[config.mk]
export PLATFORM = asap7
export DESIGN_NAME = clk_div_monitor
export DESIGN_NICKNAME = d
export VERILOG_FILES = /design/src/rtl/clkmon_pkg.sv /design/src/rtl/edge_sync.sv /design/src/rtl/clk_div_monitor.sv
export SDC_FILE = /design/constraint.sdc
export NUM_CORES = 1
export LEC_CHECK = 0
export ABC_AREA = 0
export ABC_CLOCK_PERIOD_IN_PS = 440
export BUFFER_PORTS_ARGS = -buffer_cell BUFx2_ASAP7_75t_R
export CORE_ASPECT_RATIO = 0.7
export CORE_UTILIZATION = 58
export CORNER = BC
export CTS_CLUSTER_SIZE = 24
export DETAILED_ROUTE_END_ITERATION = 10
export GPL_ROUTABILITY_DRIVEN = 1
export GPL_TIMING_DRIVEN = 0
export PLACE_DENSITY = 0.8
export SETUP_SLACK_MARGIN = 5.0
export SYNTH_ARGS = -nofsm -noshare
export SYNTH_HDL_FRONTEND = slang
export SYNTH_SLANG_ARGS = --single-unit
[constraint.sdc]
# times in ps, capacitances in fF
create_clock -name clk -period 440 [get_ports clk]
set_input_delay 88 -clock clk [delete_from_list [all_inputs] [get_ports clk]]
set_output_delay 88 -clock clk [all_outputs]
set_load 2 [all_outputs]
[src/rtl/clkmon_pkg.sv]
// Shared state encoding and default parameters for the divided-clock monitor.
package clkmon_pkg;

  typedef enum logic [1:0] {
    IDLE    = 2'd0,
    MEASURE = 2'd1,
    LOCKED  = 2'd2
  } clkmon_state_e;

  localparam int N_EXP_DEF    = 3;
  localparam int CNT_W_DEF    = 8;
  localparam int LOCK_CNT_DEF = 4;

  // Width of the consecutive-good-period counter.
  localparam int GOOD_W = 3;

endpackage

[src/rtl/edge_sync.sv]
// Two-flop synchronizer plus history flop for a sampled strobe; gives the
// synchronized level, combinational edge detects and registered edge pulses.
module edge_sync (
  input  logic clk,
  input  logic reset,
  input  logic din,
  output logic level,
  output logic rise_det,
  output logic fall_det,
  output logic rise_pulse,
  output logic fall_pulse
);

  logic s1, s2, s3;

  // NOTE: non-blocking assignments so each stage captures the previous stage's old value.
  always_ff @(posedge clk) begin
    if (!reset) begin
      s1         <= 1'b0;
      s2         <= 1'b0;
      s3         <= 1'b0;
      rise_pulse <= 1'b0;
      fall_pulse <= 1'b0;
    end else begin
      s1         <= din;
      s2         <= s1;
      s3         <= s2;
      rise_pulse <= rise_det;
      fall_pulse <= fall_det;
    end
  end

  assign level    = s2;
  assign rise_det = s2 & ~s3;
  assign fall_det = ~s2 & s3;

endmodule

[src/rtl/clk_div_monitor.sv]
// Measures period and high time of a divided clock sampled as data on clk,
// and asserts lock after LOCK_CNT consecutive periods equal to N_EXP.
module clk_div_monitor
  import clkmon_pkg::*;
#(
  parameter int N_EXP    = N_EXP_DEF,
  parameter int CNT_W    = CNT_W_DEF,
  parameter int LOCK_CNT = LOCK_CNT_DEF
) (
  input  logic             clk,
  input  logic             reset,
  input  logic             clk_in,
  output logic             rise_pulse,
  output logic             fall_pulse,
  output logic [CNT_W-1:0] period,
  output logic [CNT_W-1:0] high_time,
  output logic             period_valid,
  output logic             locked,
  output logic             err
);

  localparam logic [CNT_W-1:0]  CNT_MAX    = '1;
  localparam logic [CNT_W-1:0]  EXP_PERIOD = CNT_W'(N_EXP);
  localparam logic [GOOD_W-1:0] GOOD_LAST  = GOOD_W'(LOCK_CNT - 1);

  clkmon_state_e     state_q, state_d;
  logic [GOOD_W-1:0] good_q, good_d;
  logic [CNT_W-1:0]  cnt_q, cnt_d, hcnt_q, hcnt_d;
  logic [CNT_W-1:0]  cnt_inc, period_d, high_time_d;
  logic              period_valid_d, err_d;
  logic              level, rise_det, fall_det, timeout, match;

  edge_sync u_edge_sync (
    .clk        (clk),
    .reset      (reset),
    .din        (clk_in),
    .level      (level),
    .rise_det   (rise_det),
    .fall_det   (fall_det),
    .rise_pulse (rise_pulse),
    .fall_pulse (fall_pulse)
  );

  // The rise cycle itself is not yet in cnt, hence the +1 for the period.
  assign cnt_inc = cnt_q + CNT_W'(1);
  assign match   = (cnt_inc == EXP_PERIOD);
  assign timeout = (cnt_q == CNT_MAX);
  assign locked  = (state_q == LOCKED);

  // NOTE: every signal written here gets a default first, so no latches are inferred.
  always_comb begin
    state_d        = state_q;
    good_d         = good_q;
    cnt_d          = cnt_q;
    hcnt_d         = hcnt_q;
    period_d       = period;
    high_time_d    = high_time;
    period_valid_d = 1'b0;
    err_d          = 1'b0;

    if (state_q == MEASURE || state_q == LOCKED) begin
      cnt_d  = timeout ? cnt_q : cnt_inc;
      hcnt_d = (level && hcnt_q != CNT_MAX) ? hcnt_q + CNT_W'(1) : hcnt_q;
      // hcnt is cleared on the rise cycle, so it is one short of the high time.
      if (fall_det) high_time_d = hcnt_q + CNT_W'(1);

      if (rise_det) begin
        cnt_d          = '0;
        hcnt_d         = '0;
        period_valid_d = 1'b1;
        period_d       = cnt_inc;
        if (!match) begin
          err_d   = 1'b1;
          good_d  = '0;
          state_d = MEASURE;
        end else if (state_q == MEASURE) begin
          good_d = good_q + GOOD_W'(1);
          if (good_q == GOOD_LAST) state_d = LOCKED;
        end
      end else if (timeout) begin
        // Counter pinned at its maximum: treat clk_in as stuck.
        err_d   = 1'b1;
        good_d  = '0;
        cnt_d   = '0;
        hcnt_d  = '0;
        state_d = IDLE;
      end
    end else begin
      cnt_d   = '0;
      hcnt_d  = '0;
      state_d = IDLE;
      if (rise_det) begin
        good_d  = '0;
        state_d = MEASURE;
      end
    end
  end

  always_ff @(posedge clk) begin
    if (!reset) begin
      state_q      <= IDLE;
      good_q       <= '0;
      cnt_q        <= '0;
      hcnt_q       <= '0;
      period       <= '0;
      high_time    <= '0;
      period_valid <= 1'b0;
      err          <= 1'b0;
    end else begin
      state_q      <= state_d;
      good_q       <= good_d;
      cnt_q        <= cnt_d;
      hcnt_q       <= hcnt_d;
      period       <= period_d;
      high_time    <= high_time_d;
      period_valid <= period_valid_d;
      err          <= err_d;
    end
  end

endmodule
==> impl_metrics.env, run 1 <==
export IMPL_cts_tree="done"
export IMPL_power_density_mw_per_mm2=6910
export IMPL_syn2layout_area_growth_pct=11.5
export IMPL_rows=22
export IMPL_cts_buffers=5
export IMPL_ir_worst_vdd_mv=2.67
export IMPL_final_area_um2=34.5
export IMPL_initial_core_util=0.600
export IMPL_finalSetupTns_ps=0
export IMPL_grt_pass1_vias=1873
export IMPL_track_usage=0.0746
export IMPL_worst_ep_required_time_ps=480
export IMPL_async_reset_ff_frac=0
export IMPL_synth_top_cell_area_share=0.414
export IMPL_cap_viol_max_count=0
export IMPL_cts_resized=0
export IMPL_cts_hold_buf=0
export IMPL_final_layout_size_suffix_gt1_frac=0.439
export IMPL_avgSynthCellArea_um2=0.133
export IMPL_final_common_cell="DFFHQNx1"
export IMPL_grt_overflow=0
export IMPL_core_region_area_um2=51.6
export IMPL_clk_pin_slew_worst_paths_ps=28
export IMPL_outcome="complete, no violations"
export IMPL_synth_top_flop_cell="DFFHQNx1"
export IMPL_detail_route_antenna_nets=0
export IMPL_rsz0062_at_grt="no"
export IMPL_grt_max_degree=13
export IMPL_synthTopCellsByArea="DFFHQNx1, AND2x2, OA211x2"
export IMPL_die_h_um=8.11
export IMPL_use_m2=0.190
export IMPL_fmax_mhz=4560
export IMPL_fillers=293
export IMPL_fin_crit_sh=0.499
export IMPL_final_hold_viol_count=0
export IMPL_final_cell_mix="DFFHQNx1, BUFx2, INVx1"
export IMPL_grt_pass1_wl_um=835
export IMPL_ys_seq_area_frac=0.414
export IMPL_die_area_um2=87.1
export IMPL_multi_input_area_um2=15.8
export IMPL_cp_start_kind="flip-flop"
export IMPL_port_buffers=23
export IMPL_grtUsagem4=0.0261
export IMPL_crit_path_end_kind="flip-flop"
export IMPL_worst_slew_pin_slew_ps=48.0
export IMPL_finClkSkew_ps=3.54
export IMPL_setup_ws_ps=220
export IMPL_ios=24
export IMPL_clockBufferDepth=2
export IMPL_slew_violations=0
export IMPL_seq_area_um2=12.8
export IMPL_cts_num_sinks=44
export IMPL_cp_max_fo=10
export IMPL_dieWidth_um=10.7
export IMPL_place_gp_congestion=0.536
export IMPL_synthCells=232
export IMPL_dp_slack_ps=222
export IMPL_fin_nets=265
export IMPL_grt_use_m3=0.132
export IMPL_yosysWarnings=1
export IMPL_dp_cells=299
export IMPL_dpl_hpwl_um=378
export IMPL_yosys_register_bits=44
export IMPL_syn_area_um2=31.0
export IMPL_postCtsSetupBuffers=0
export IMPL_drc=0
export IMPL_wl_um=506
export IMPL_synth_top_cell_by_area="DFFHQNx1"
export IMPL_drt_iter0_drc=53
export IMPL_slew_headroom=0.850
export IMPL_ys_types=33
export IMPL_layout_cells_non_filler=306
export IMPL_final_core_util=0.669
export IMPL_grt_busiest_layer="M2"
export IMPL_diodes=0
export IMPL_wire_per_inst_um=1.65
export IMPL_total_leakage_power_nw=23.5
export IMPL_num_vias=2079
export IMPL_hold_class="reg2reg"
export IMPL_setup_viol=0
export IMPL_cts_root_buffer="BUFx2"
export IMPL_worstSkewPairLatency_ps=40
export IMPL_htree_num_levels=2
export IMPL_worstPathArrival_ps=260
export IMPL_whs_ps=35.5
export IMPL_worstSetupPathType="reg2reg"
export IMPL_finalPower_mw=0.239
export IMPL_via_per_inst=6.79
export IMPL_placed_area_um2=33.9
export IMPL_drt_first_pass_iters=5
export IMPL_finalCriticalPeriod_ps=220
export IMPL_synthesis_nets=235
## synth_stat cells, types with 4 or more instances
library cell,number
INVx1,31
AO21x1,6
NAND2x1,14
NOR2x1,4
AND3x1,13
XOR2x2,6
BUFx2,5
OR3x1,6
OR4x1,4
AND2x2,24
AND4x1,4
OAI21x1,6
OR2x2,7
DFFHQNx1,44
OA211x2,15
OA21x2,9
XNOR2x2,7
## layout make-up
type | count | share of cell area
timing repair buffer | 23 | 0.0486
tap | 44 | 0.0372
buffer | 10 | 0.0291
multi-input combinational | 147 | 0.457
clock buffer | 7 | 0.0173
sequential | 44 | 0.372
inverter | 31 | 0.0393
## worst max-delay path, stage by stage, from the launching register on
cell      delay (ps)
DFFHQNx1          56
OR5x1             39
BUFx6f            17
OR4x2             39
AND4x2            25
BUFx3             23
AND2x2            18
## path summary, 6_finish.rpt
kind / startpoint / endpoint / slack (ps) / cells after the start
worst min register to register: u_edge_sync.s1 / u_edge_sync.level / 36 / 1
worst min-delay path: u_edge_sync.s1 / u_edge_sync.level / 36 / 1
worst max-delay path: cnt_q[0] / hcnt_q[7] / 220 / 6
worst max register to register: cnt_q[0] / hcnt_q[7] / 220 / 6
## report_power, final
group	internal [mW]	total (mW)	switching, mW
clock network	0.0263	0.0730	0.0466
registers	0.151	0.153	0.00105
logic	0.00550	0.0131	0.00757
## kinds of logic after synthesis
logic type / synth area share
simple gates: 0.277
compound gates: 0.165
flops: 0.414
buf+inv: 0.0763
xor+xnor: 0.0673
## routing by layer
metal	vias to the layer above	share of wire	wire length [um]
M7	-	0	0
M6	0	0	0
M5	0	0.028	14
M4	23	0.091	46
M3	110	0.45	227
M2	1104	0.43	218
M1	842	-	-
## state kept, by name, indices dropped and copies added, names as in the netlist
signal	cells
cnt_q	8
u_edge_sync.fall_pulse	1
state_q	2
hcnt_q	8
high_time	8
good_q	3
period	8
period_valid	1
u_edge_sync.s1	1
u_edge_sync.s3	1
u_edge_sync.rise_pulse	1
u_edge_sync.level	1
err	1
No activity file was read; power rests on OpenSTA's default activity.
==> run 2, diff against run 1 <==
--- a/config.mk
+++ b/config.mk
@@ -5,8 +5,8 @@
 export SDC_FILE = /design/constraint.sdc
 export NUM_CORES = 1
 export LEC_CHECK = 0
-export ABC_AREA = 0
-export ABC_CLOCK_PERIOD_IN_PS = 440
+export ABC_AREA = 1
+export ABC_CLOCK_PERIOD_IN_PS = 220
 export BUFFER_PORTS_ARGS = -buffer_cell BUFx2_ASAP7_75t_R
 export CORE_ASPECT_RATIO = 0.7
 export CORE_UTILIZATION = 58
==> constraint.sdc (replaced) <==
# times in ps, capacitances in fF
create_clock -name clk -period 220 [get_ports clk]
set_input_delay 44 -clock clk [delete_from_list [all_inputs] [get_ports clk]]
set_output_delay 44 -clock clk [all_outputs]
set_load 2 [all_outputs]
==> impl_metrics.env, run 2 <==
export IMPL_outcome="complete, no violations"
export IMPL_drt_iter0_drc=29
export IMPL_hold_class="in2reg"
export IMPL_worstSetupPathType="reg2reg"
export IMPL_use_m2=0.179
export IMPL_grt_max_degree=15
export IMPL_cp_start_kind="flip-flop"
export IMPL_ys_seq_area_frac=0.396
export IMPL_drc=0
export IMPL_slew_violations=0
export IMPL_async_reset_ff_frac=0
export IMPL_finalCriticalPeriod_ps=211
export IMPL_diodes=0
export IMPL_final_layout_size_suffix_gt1_frac=0.442
export IMPL_placed_area_um2=35.3
export IMPL_syn_area_um2=32.4
export IMPL_synthCells=249
export IMPL_slew_headroom=0.851
export IMPL_die_h_um=8.25
export IMPL_finClkSkew_ps=4.22
export IMPL_place_gp_congestion=0.515
export IMPL_die_area_um2=90.2
export IMPL_power_density_mw_per_mm2=12900
export IMPL_port_buffers=23
export IMPL_rr_startpoint="cnt_q[1]"
export IMPL_yosys_register_bits=44
export IMPL_core_region_area_um2=52.6
export IMPL_dieWidth_um=10.9
export IMPL_final_area_um2=38.3
export IMPL_cp_max_fo=10
export IMPL_worstPathArrival_ps=243
export IMPL_worst_slew_pin_slew_ps=47.6
export IMPL_worst_ep_required_time_ps=252
export IMPL_grtUsagem4=0.0234
export IMPL_finalPower_mw=0.494
export IMPL_track_usage=0.0730
export IMPL_whs_ps=10.7
export IMPL_clk_pin_slew_worst_paths_ps=32
export IMPL_cts_hold_buf=0
export IMPL_total_leakage_power_nw=26.6
export IMPL_cts_buffers=5
export IMPL_yosysWarnings=1
export IMPL_fmax_mhz=4730
export IMPL_cts_tree="done"
export IMPL_crit_path_start="cnt_q[1]"
export IMPL_dpl_hpwl_um=379
export IMPL_crit_path_end_kind="flip-flop"
export IMPL_synth_top_cells_by_count="DFFHQNx1, INVx1, NOR2x1"
export IMPL_cts_num_sinks=44
export IMPL_avgSynthCellArea_um2=0.130
export IMPL_setup_viol=0
export IMPL_final_common_cell="INVx1"
export IMPL_synthTopCellsByArea="DFFHQNx1, AOI21x1, NOR2x1"
export IMPL_wire_per_inst_um=1.47
export IMPL_grt_busiest_layer="M2"
export IMPL_wl_um=509
export IMPL_clockBufferDepth=2
export IMPL_fin_crit_sh=0.960
export IMPL_cts_root_buffer="BUFx2"
export IMPL_grt_use_m3=0.135
export IMPL_layout_cells_non_filler=347
export IMPL_initial_core_util=0.615
export IMPL_synth_top_cell_by_area="DFFHQNx1"
export IMPL_detail_route_antenna_nets=0
export IMPL_drt_first_pass_iters=3
export IMPL_worstSkewPairLatency_ps=42
export IMPL_final_hold_viol_count=0
export IMPL_ir_worst_vdd_mv=5.07
export IMPL_synth_top_flop_cell="DFFHQNx1"
export IMPL_final_cell_mix="INVx1, DFFHQNx1, BUFx2"
export IMPL_num_vias=2069
export IMPL_ios=24
export IMPL_finalSetupTns_ps=0
export IMPL_rsz0062_at_grt="yes"
export IMPL_ys_types=28
export IMPL_syn2layout_area_growth_pct=18.2
export IMPL_grt_pass1_vias=1900
export IMPL_dp_cells=316
export IMPL_synth_top_cell_area_share=0.396
export IMPL_rows=22
export IMPL_fin_nets=305
export IMPL_grt_overflow=0
export IMPL_cap_viol_max_count=0
export IMPL_min_from="clk_in"
export IMPL_synthesis_nets=252
export IMPL_htree_num_levels=2
export IMPL_grt_pass1_wl_um=848
export IMPL_via_per_inst=5.96
==> run 2: cell types whose count changed after synthesis, sizes merged, moves of 6 or more <==
cell,previous run,this run
AND2,24,11
AND3,14,4
AO21,6,15
AOI21,2,20
INV,31,49
NOR2,4,31
OA21,9,17
OA211,15,3
OR2,7,1
OR3,7,0
==> run 2: worst paths after layout <==
check / cells past startpoint / slack (ps) / to
setup reg to reg: 10 / 9 / hcnt_q[5]
hold / removal: 2 / 11 / u_edge_sync.s1
hold reg to reg: 1 / 36 / u_edge_sync.level
setup / recovery: 10 / 9 / hcnt_q[5]
==> run 2: cells by family (layout without fill, tap and decap cells) <==
group           Yosys count  after routing  synth area share
compound gates           63             63             0.208
xor+xnor                 12             12            0.0595
buf+inv                  56            110            0.0919
flops                    44             44             0.396
simple gates             74             74             0.245
==> run 2: per-layer routing <==
metal	vias to the layer above	wire, um
M7	-	0
M6	0	0
M5	0	12
M4	17	35
M3	77	230
M2	1098	231
M1	877	-
==> run 2: cell type report <==
cell class	count	area (um2)
Sequential cell	44	12.9
Tap cell	44	1.28
Buffer	7	0.729
Clock inverter	2	0.175
Fill cell	282	14.3
Clock buffer	6	0.481
Inverter	49	2.27
Multi-Input combinational cell	149	16.8
Timing Repair Buffer	46	3.69
==> run 2: critical path: stages, from the launching register on <==
cell and delay [ps]:
DFFHQNx1 43, BUFx6f 16, NOR2x2 15, NAND2x2 15
NOR3x2 17, NOR2x2 14, AND3x4 24, INVx2 8
BUFx6f 18, AO21x1 19, AOI21x1 9
==> run 2: through the flow <==
step	util	setup WS [ps]
2_1_floorplan	-	6.20
3_3_place_gp	0.672	-7.55
3_5_place_dp	0.672	-9.25
4_1_cts	0.697	3.05
5_1_grt	0.728	1.31
6_report	0.728	8.72
==> run 2: report_power, final <==
part	internal, mW	leakage (nW)	switching, mW
sequential	0.304	7.43	0.00192
clock	0.0488	0.435	0.106
combinational	0.0144	18.7	0.0186
==> run 2: repair_timing <==
action | CTS | global route
endpoints found under the setup margin | 11 | 8
gates cloned | 0 | 0
setup buffers | 7 | 16
pin swaps | 3 | 8
resized for setup | 5 | 3
==> run 3, diff against run 2 <==
--- a/config.mk
+++ b/config.mk
@@ -6,16 +6,18 @@
 export NUM_CORES = 1
 export LEC_CHECK = 0
 export ABC_AREA = 1
-export ABC_CLOCK_PERIOD_IN_PS = 220
+export ABC_CLOCK_PERIOD_IN_PS = 200
 export BUFFER_PORTS_ARGS = -buffer_cell BUFx2_ASAP7_75t_R
+export CELL_PAD_IN_SITES_DETAIL_PLACEMENT = 0
+export CELL_PAD_IN_SITES_GLOBAL_PLACEMENT = 2
 export CORE_ASPECT_RATIO = 0.7
-export CORE_UTILIZATION = 58
+export CORE_UTILIZATION = 39
 export CORNER = BC
 export CTS_CLUSTER_SIZE = 24
 export DETAILED_ROUTE_END_ITERATION = 10
 export GPL_ROUTABILITY_DRIVEN = 1
 export GPL_TIMING_DRIVEN = 0
-export PLACE_DENSITY = 0.8
+export PLACE_DENSITY_LB_ADDON = 0.1
 export SETUP_SLACK_MARGIN = 5.0
 export SYNTH_ARGS = -nofsm -noshare
 export SYNTH_HDL_FRONTEND = slang
==> constraint.sdc (replaced) <==
# times in ps, capacitances in fF
create_clock -name clk -period 200 [get_ports clk]
set_input_delay 40 -clock clk [delete_from_list [all_inputs] [get_ports clk]]
set_output_delay 40 -clock clk [all_outputs]
set_load 2 [all_outputs]
==> impl_metrics.env, run 3 (same netlist as run 2, synthesis figures left out) <==
export IMPL_outcome="complete, but fails checks"
export IMPL_violations="negative setup slack"
export IMPL_cts_tree="done"
export IMPL_holdPathStages=2
export IMPL_dieWidth_um=12.9
export IMPL_htree_num_levels=2
export IMPL_worstSkewPairLatency_ps=43
export IMPL_cts_hold_buf=0
export IMPL_detail_route_antenna_nets=0
export IMPL_slew_headroom=0.869
export IMPL_r2r_slack_ps=-3
export IMPL_clock_power_share=0.364
export IMPL_syn2layout_area_growth_pct=28.0
export IMPL_ir_worst_vdd_mv=5.38
export IMPL_cp_max_fo=4
export IMPL_die_h_um=9.62
export IMPL_wire_per_inst_um=1.50
export IMPL_via_per_inst=5.66
export IMPL_crit_path_start="cnt_q[3]"
export IMPL_switching_share=0.231
export IMPL_netSwitchingPower_mw=0.137
export IMPL_fmax_mhz=4930
export IMPL_rsz0062_at_grt="yes"
export IMPL_p_seq_frac=0.567
export IMPL_cap_viol_max_count=0
export IMPL_grt_max_degree=14
export IMPL_slew_violations=0
export IMPL_ios=24
export IMPL_min_from="clk_in"
export IMPL_total_leakage_power_nw=30.5
export IMPL_die_area_um2=124
export IMPL_final_layout_size_suffix_gt1_frac=0.516
export IMPL_rows=27
export IMPL_cts_num_sinks=44
export IMPL_final_common_cell="INVx1"
export IMPL_internal_power_mw=0.455
export IMPL_whs_ps=7.36
export IMPL_track_usage=0.0585
export IMPL_rr_startpoint="cnt_q[3]"
export IMPL_drt_first_pass_iters=2
export IMPL_initial_core_util=0.409
export IMPL_share_comb_of_total_power=0.069
export IMPL_fin_nets=320
export IMPL_core_region_area_um2=79.1
export IMPL_grt_overflow=0
export IMPL_timing_rr_end="good_q[2]"
export IMPL_crit_path_end_kind="flip-flop"
export IMPL_diodes=0
export IMPL_worstPathArrival_ps=234
export IMPL_power_density_mw_per_mm2=14300
export IMPL_final_hold_viol_count=0
export IMPL_placed_area_um2=35.9
export IMPL_setup_ws_ps=-2.88
export IMPL_port_buffers=23
export IMPL_crit_chain="NOR2x1, NAND2x2, INVx1, AOI21x1, OAI21x1, BUFx3, NOR3x1, OA21x2, NAND2x1, AOI21x1"
export IMPL_clk_pin_slew_worst_paths_ps=20
export IMPL_crit_path_end="good_q[2]"
export IMPL_cp_start_kind="flip-flop"
export IMPL_finalPower_mw=0.592
export IMPL_layout_cells_non_filler=372
export IMPL_finalSetupTns_ps=-7.39
export IMPL_cp_common_cell="AOI21x1"
export IMPL_wl_um=557
export IMPL_fin_crit_sh=1.01
export IMPL_final_core_util=0.524
export IMPL_finalCriticalPeriod_ps=203
export IMPL_cts_root_buffer="BUFx4"
export IMPL_dp_slack_ps=-27.3
export IMPL_final_cell_mix="INVx1, DFFHQNx1, BUFx3"
export IMPL_worst_slew_pin_slew_ps=41.8
export IMPL_cts_buffers=5
export IMPL_final_area_um2=41.4
export IMPL_dp_cells=326
export IMPL_num_vias=2106
export IMPL_worst_ep_required_time_ps=232
export IMPL_worstSetupPathType="reg2reg"
export IMPL_grt_pass1_wl_um=908
export IMPL_grt_pass1_vias=1947
export IMPL_drc=0
export IMPL_ff2ff_path_depth=10
export IMPL_clockBufferDepth=2
export IMPL_finClkSkew_ps=2.82
export IMPL_cpMaxStageDelayCell="DFFHQNx2"
export IMPL_place_gp_congestion=0.519
export IMPL_drt_iter0_drc=18
export IMPL_setup_viol=4
export IMPL_fillers=431
export IMPL_hold_class="in2reg"
export IMPL_crit_path_max_incr_delay_ps=51
export IMPL_dpl_hpwl_um=392
run 3: worst min path at each step:
stage / to / slack (ps)
2_1_floorplan: u_edge_sync.level / 33
4_1_cts: u_edge_sync.s1 / 7
3_3_place_gp: u_edge_sync.level / 33
5_1_grt: u_edge_sync.s1 / 6
6_report: u_edge_sync.s1 / 7
3_5_place_dp: u_edge_sync.level / 34
run 3: cell type report:
| type | count | area [um2] | area share |
|---|---|---|---|
| buffer | 7 | 0.744 | 0.0179 |
| clock buffer | 7 | 0.816 | 0.0197 |
| clock inverter | 1 | 0.0729 | 0.00176 |
| inverter | 49 | 2.35 | 0.0567 |
| multi-input combinational | 149 | 17.5 | 0.421 |
| sequential | 44 | 12.9 | 0.311 |
| tap | 54 | 1.57 | 0.0380 |
| timing repair buffer | 61 | 5.53 | 0.133 |
run 3: critical path: cells and delay by family (launching register included):
kind                   cells  cell delay (ps)
and+or+nand+nor            4               52
buffers and inverters      2               28
AOI/OAI and AO/OA          4               58
DFF                        1               51
run 3: layer usage:
layer | track usage | vias up | wire, um
M2 | 0.154 | 1120 | 269
M4 | 0.0211 | 12 | 38
M7 | 0 | - | 0
M3 | 0.0987 | 68 | 239
M6 | 0 | 0 | 0
M5 | 0.0122 | 0 | 10
M1 | - | 906 | -
run 3: what timing repair did:
item / 4_1_cts / 5_1_grt
endpoints found under the setup margin: 20 / 26
gates resized for setup: 11 / 16
setup buffers: 30 / 10
pin swaps: 23 / 23
cloned: 0 / 0
run 3: power groups by stage:
stage	clock network (mW)	registers [mW]	logic, mW
2_1_floorplan	0	0.349	0.0273
3_3_place_gp	0	0.349	0.0338
3_5_place_dp	0	0.349	0.0337
4_1_cts	0.220	0.336	0.0386
5_1_grt	0.227	0.336	0.0432
6_report	0.215	0.336	0.0410
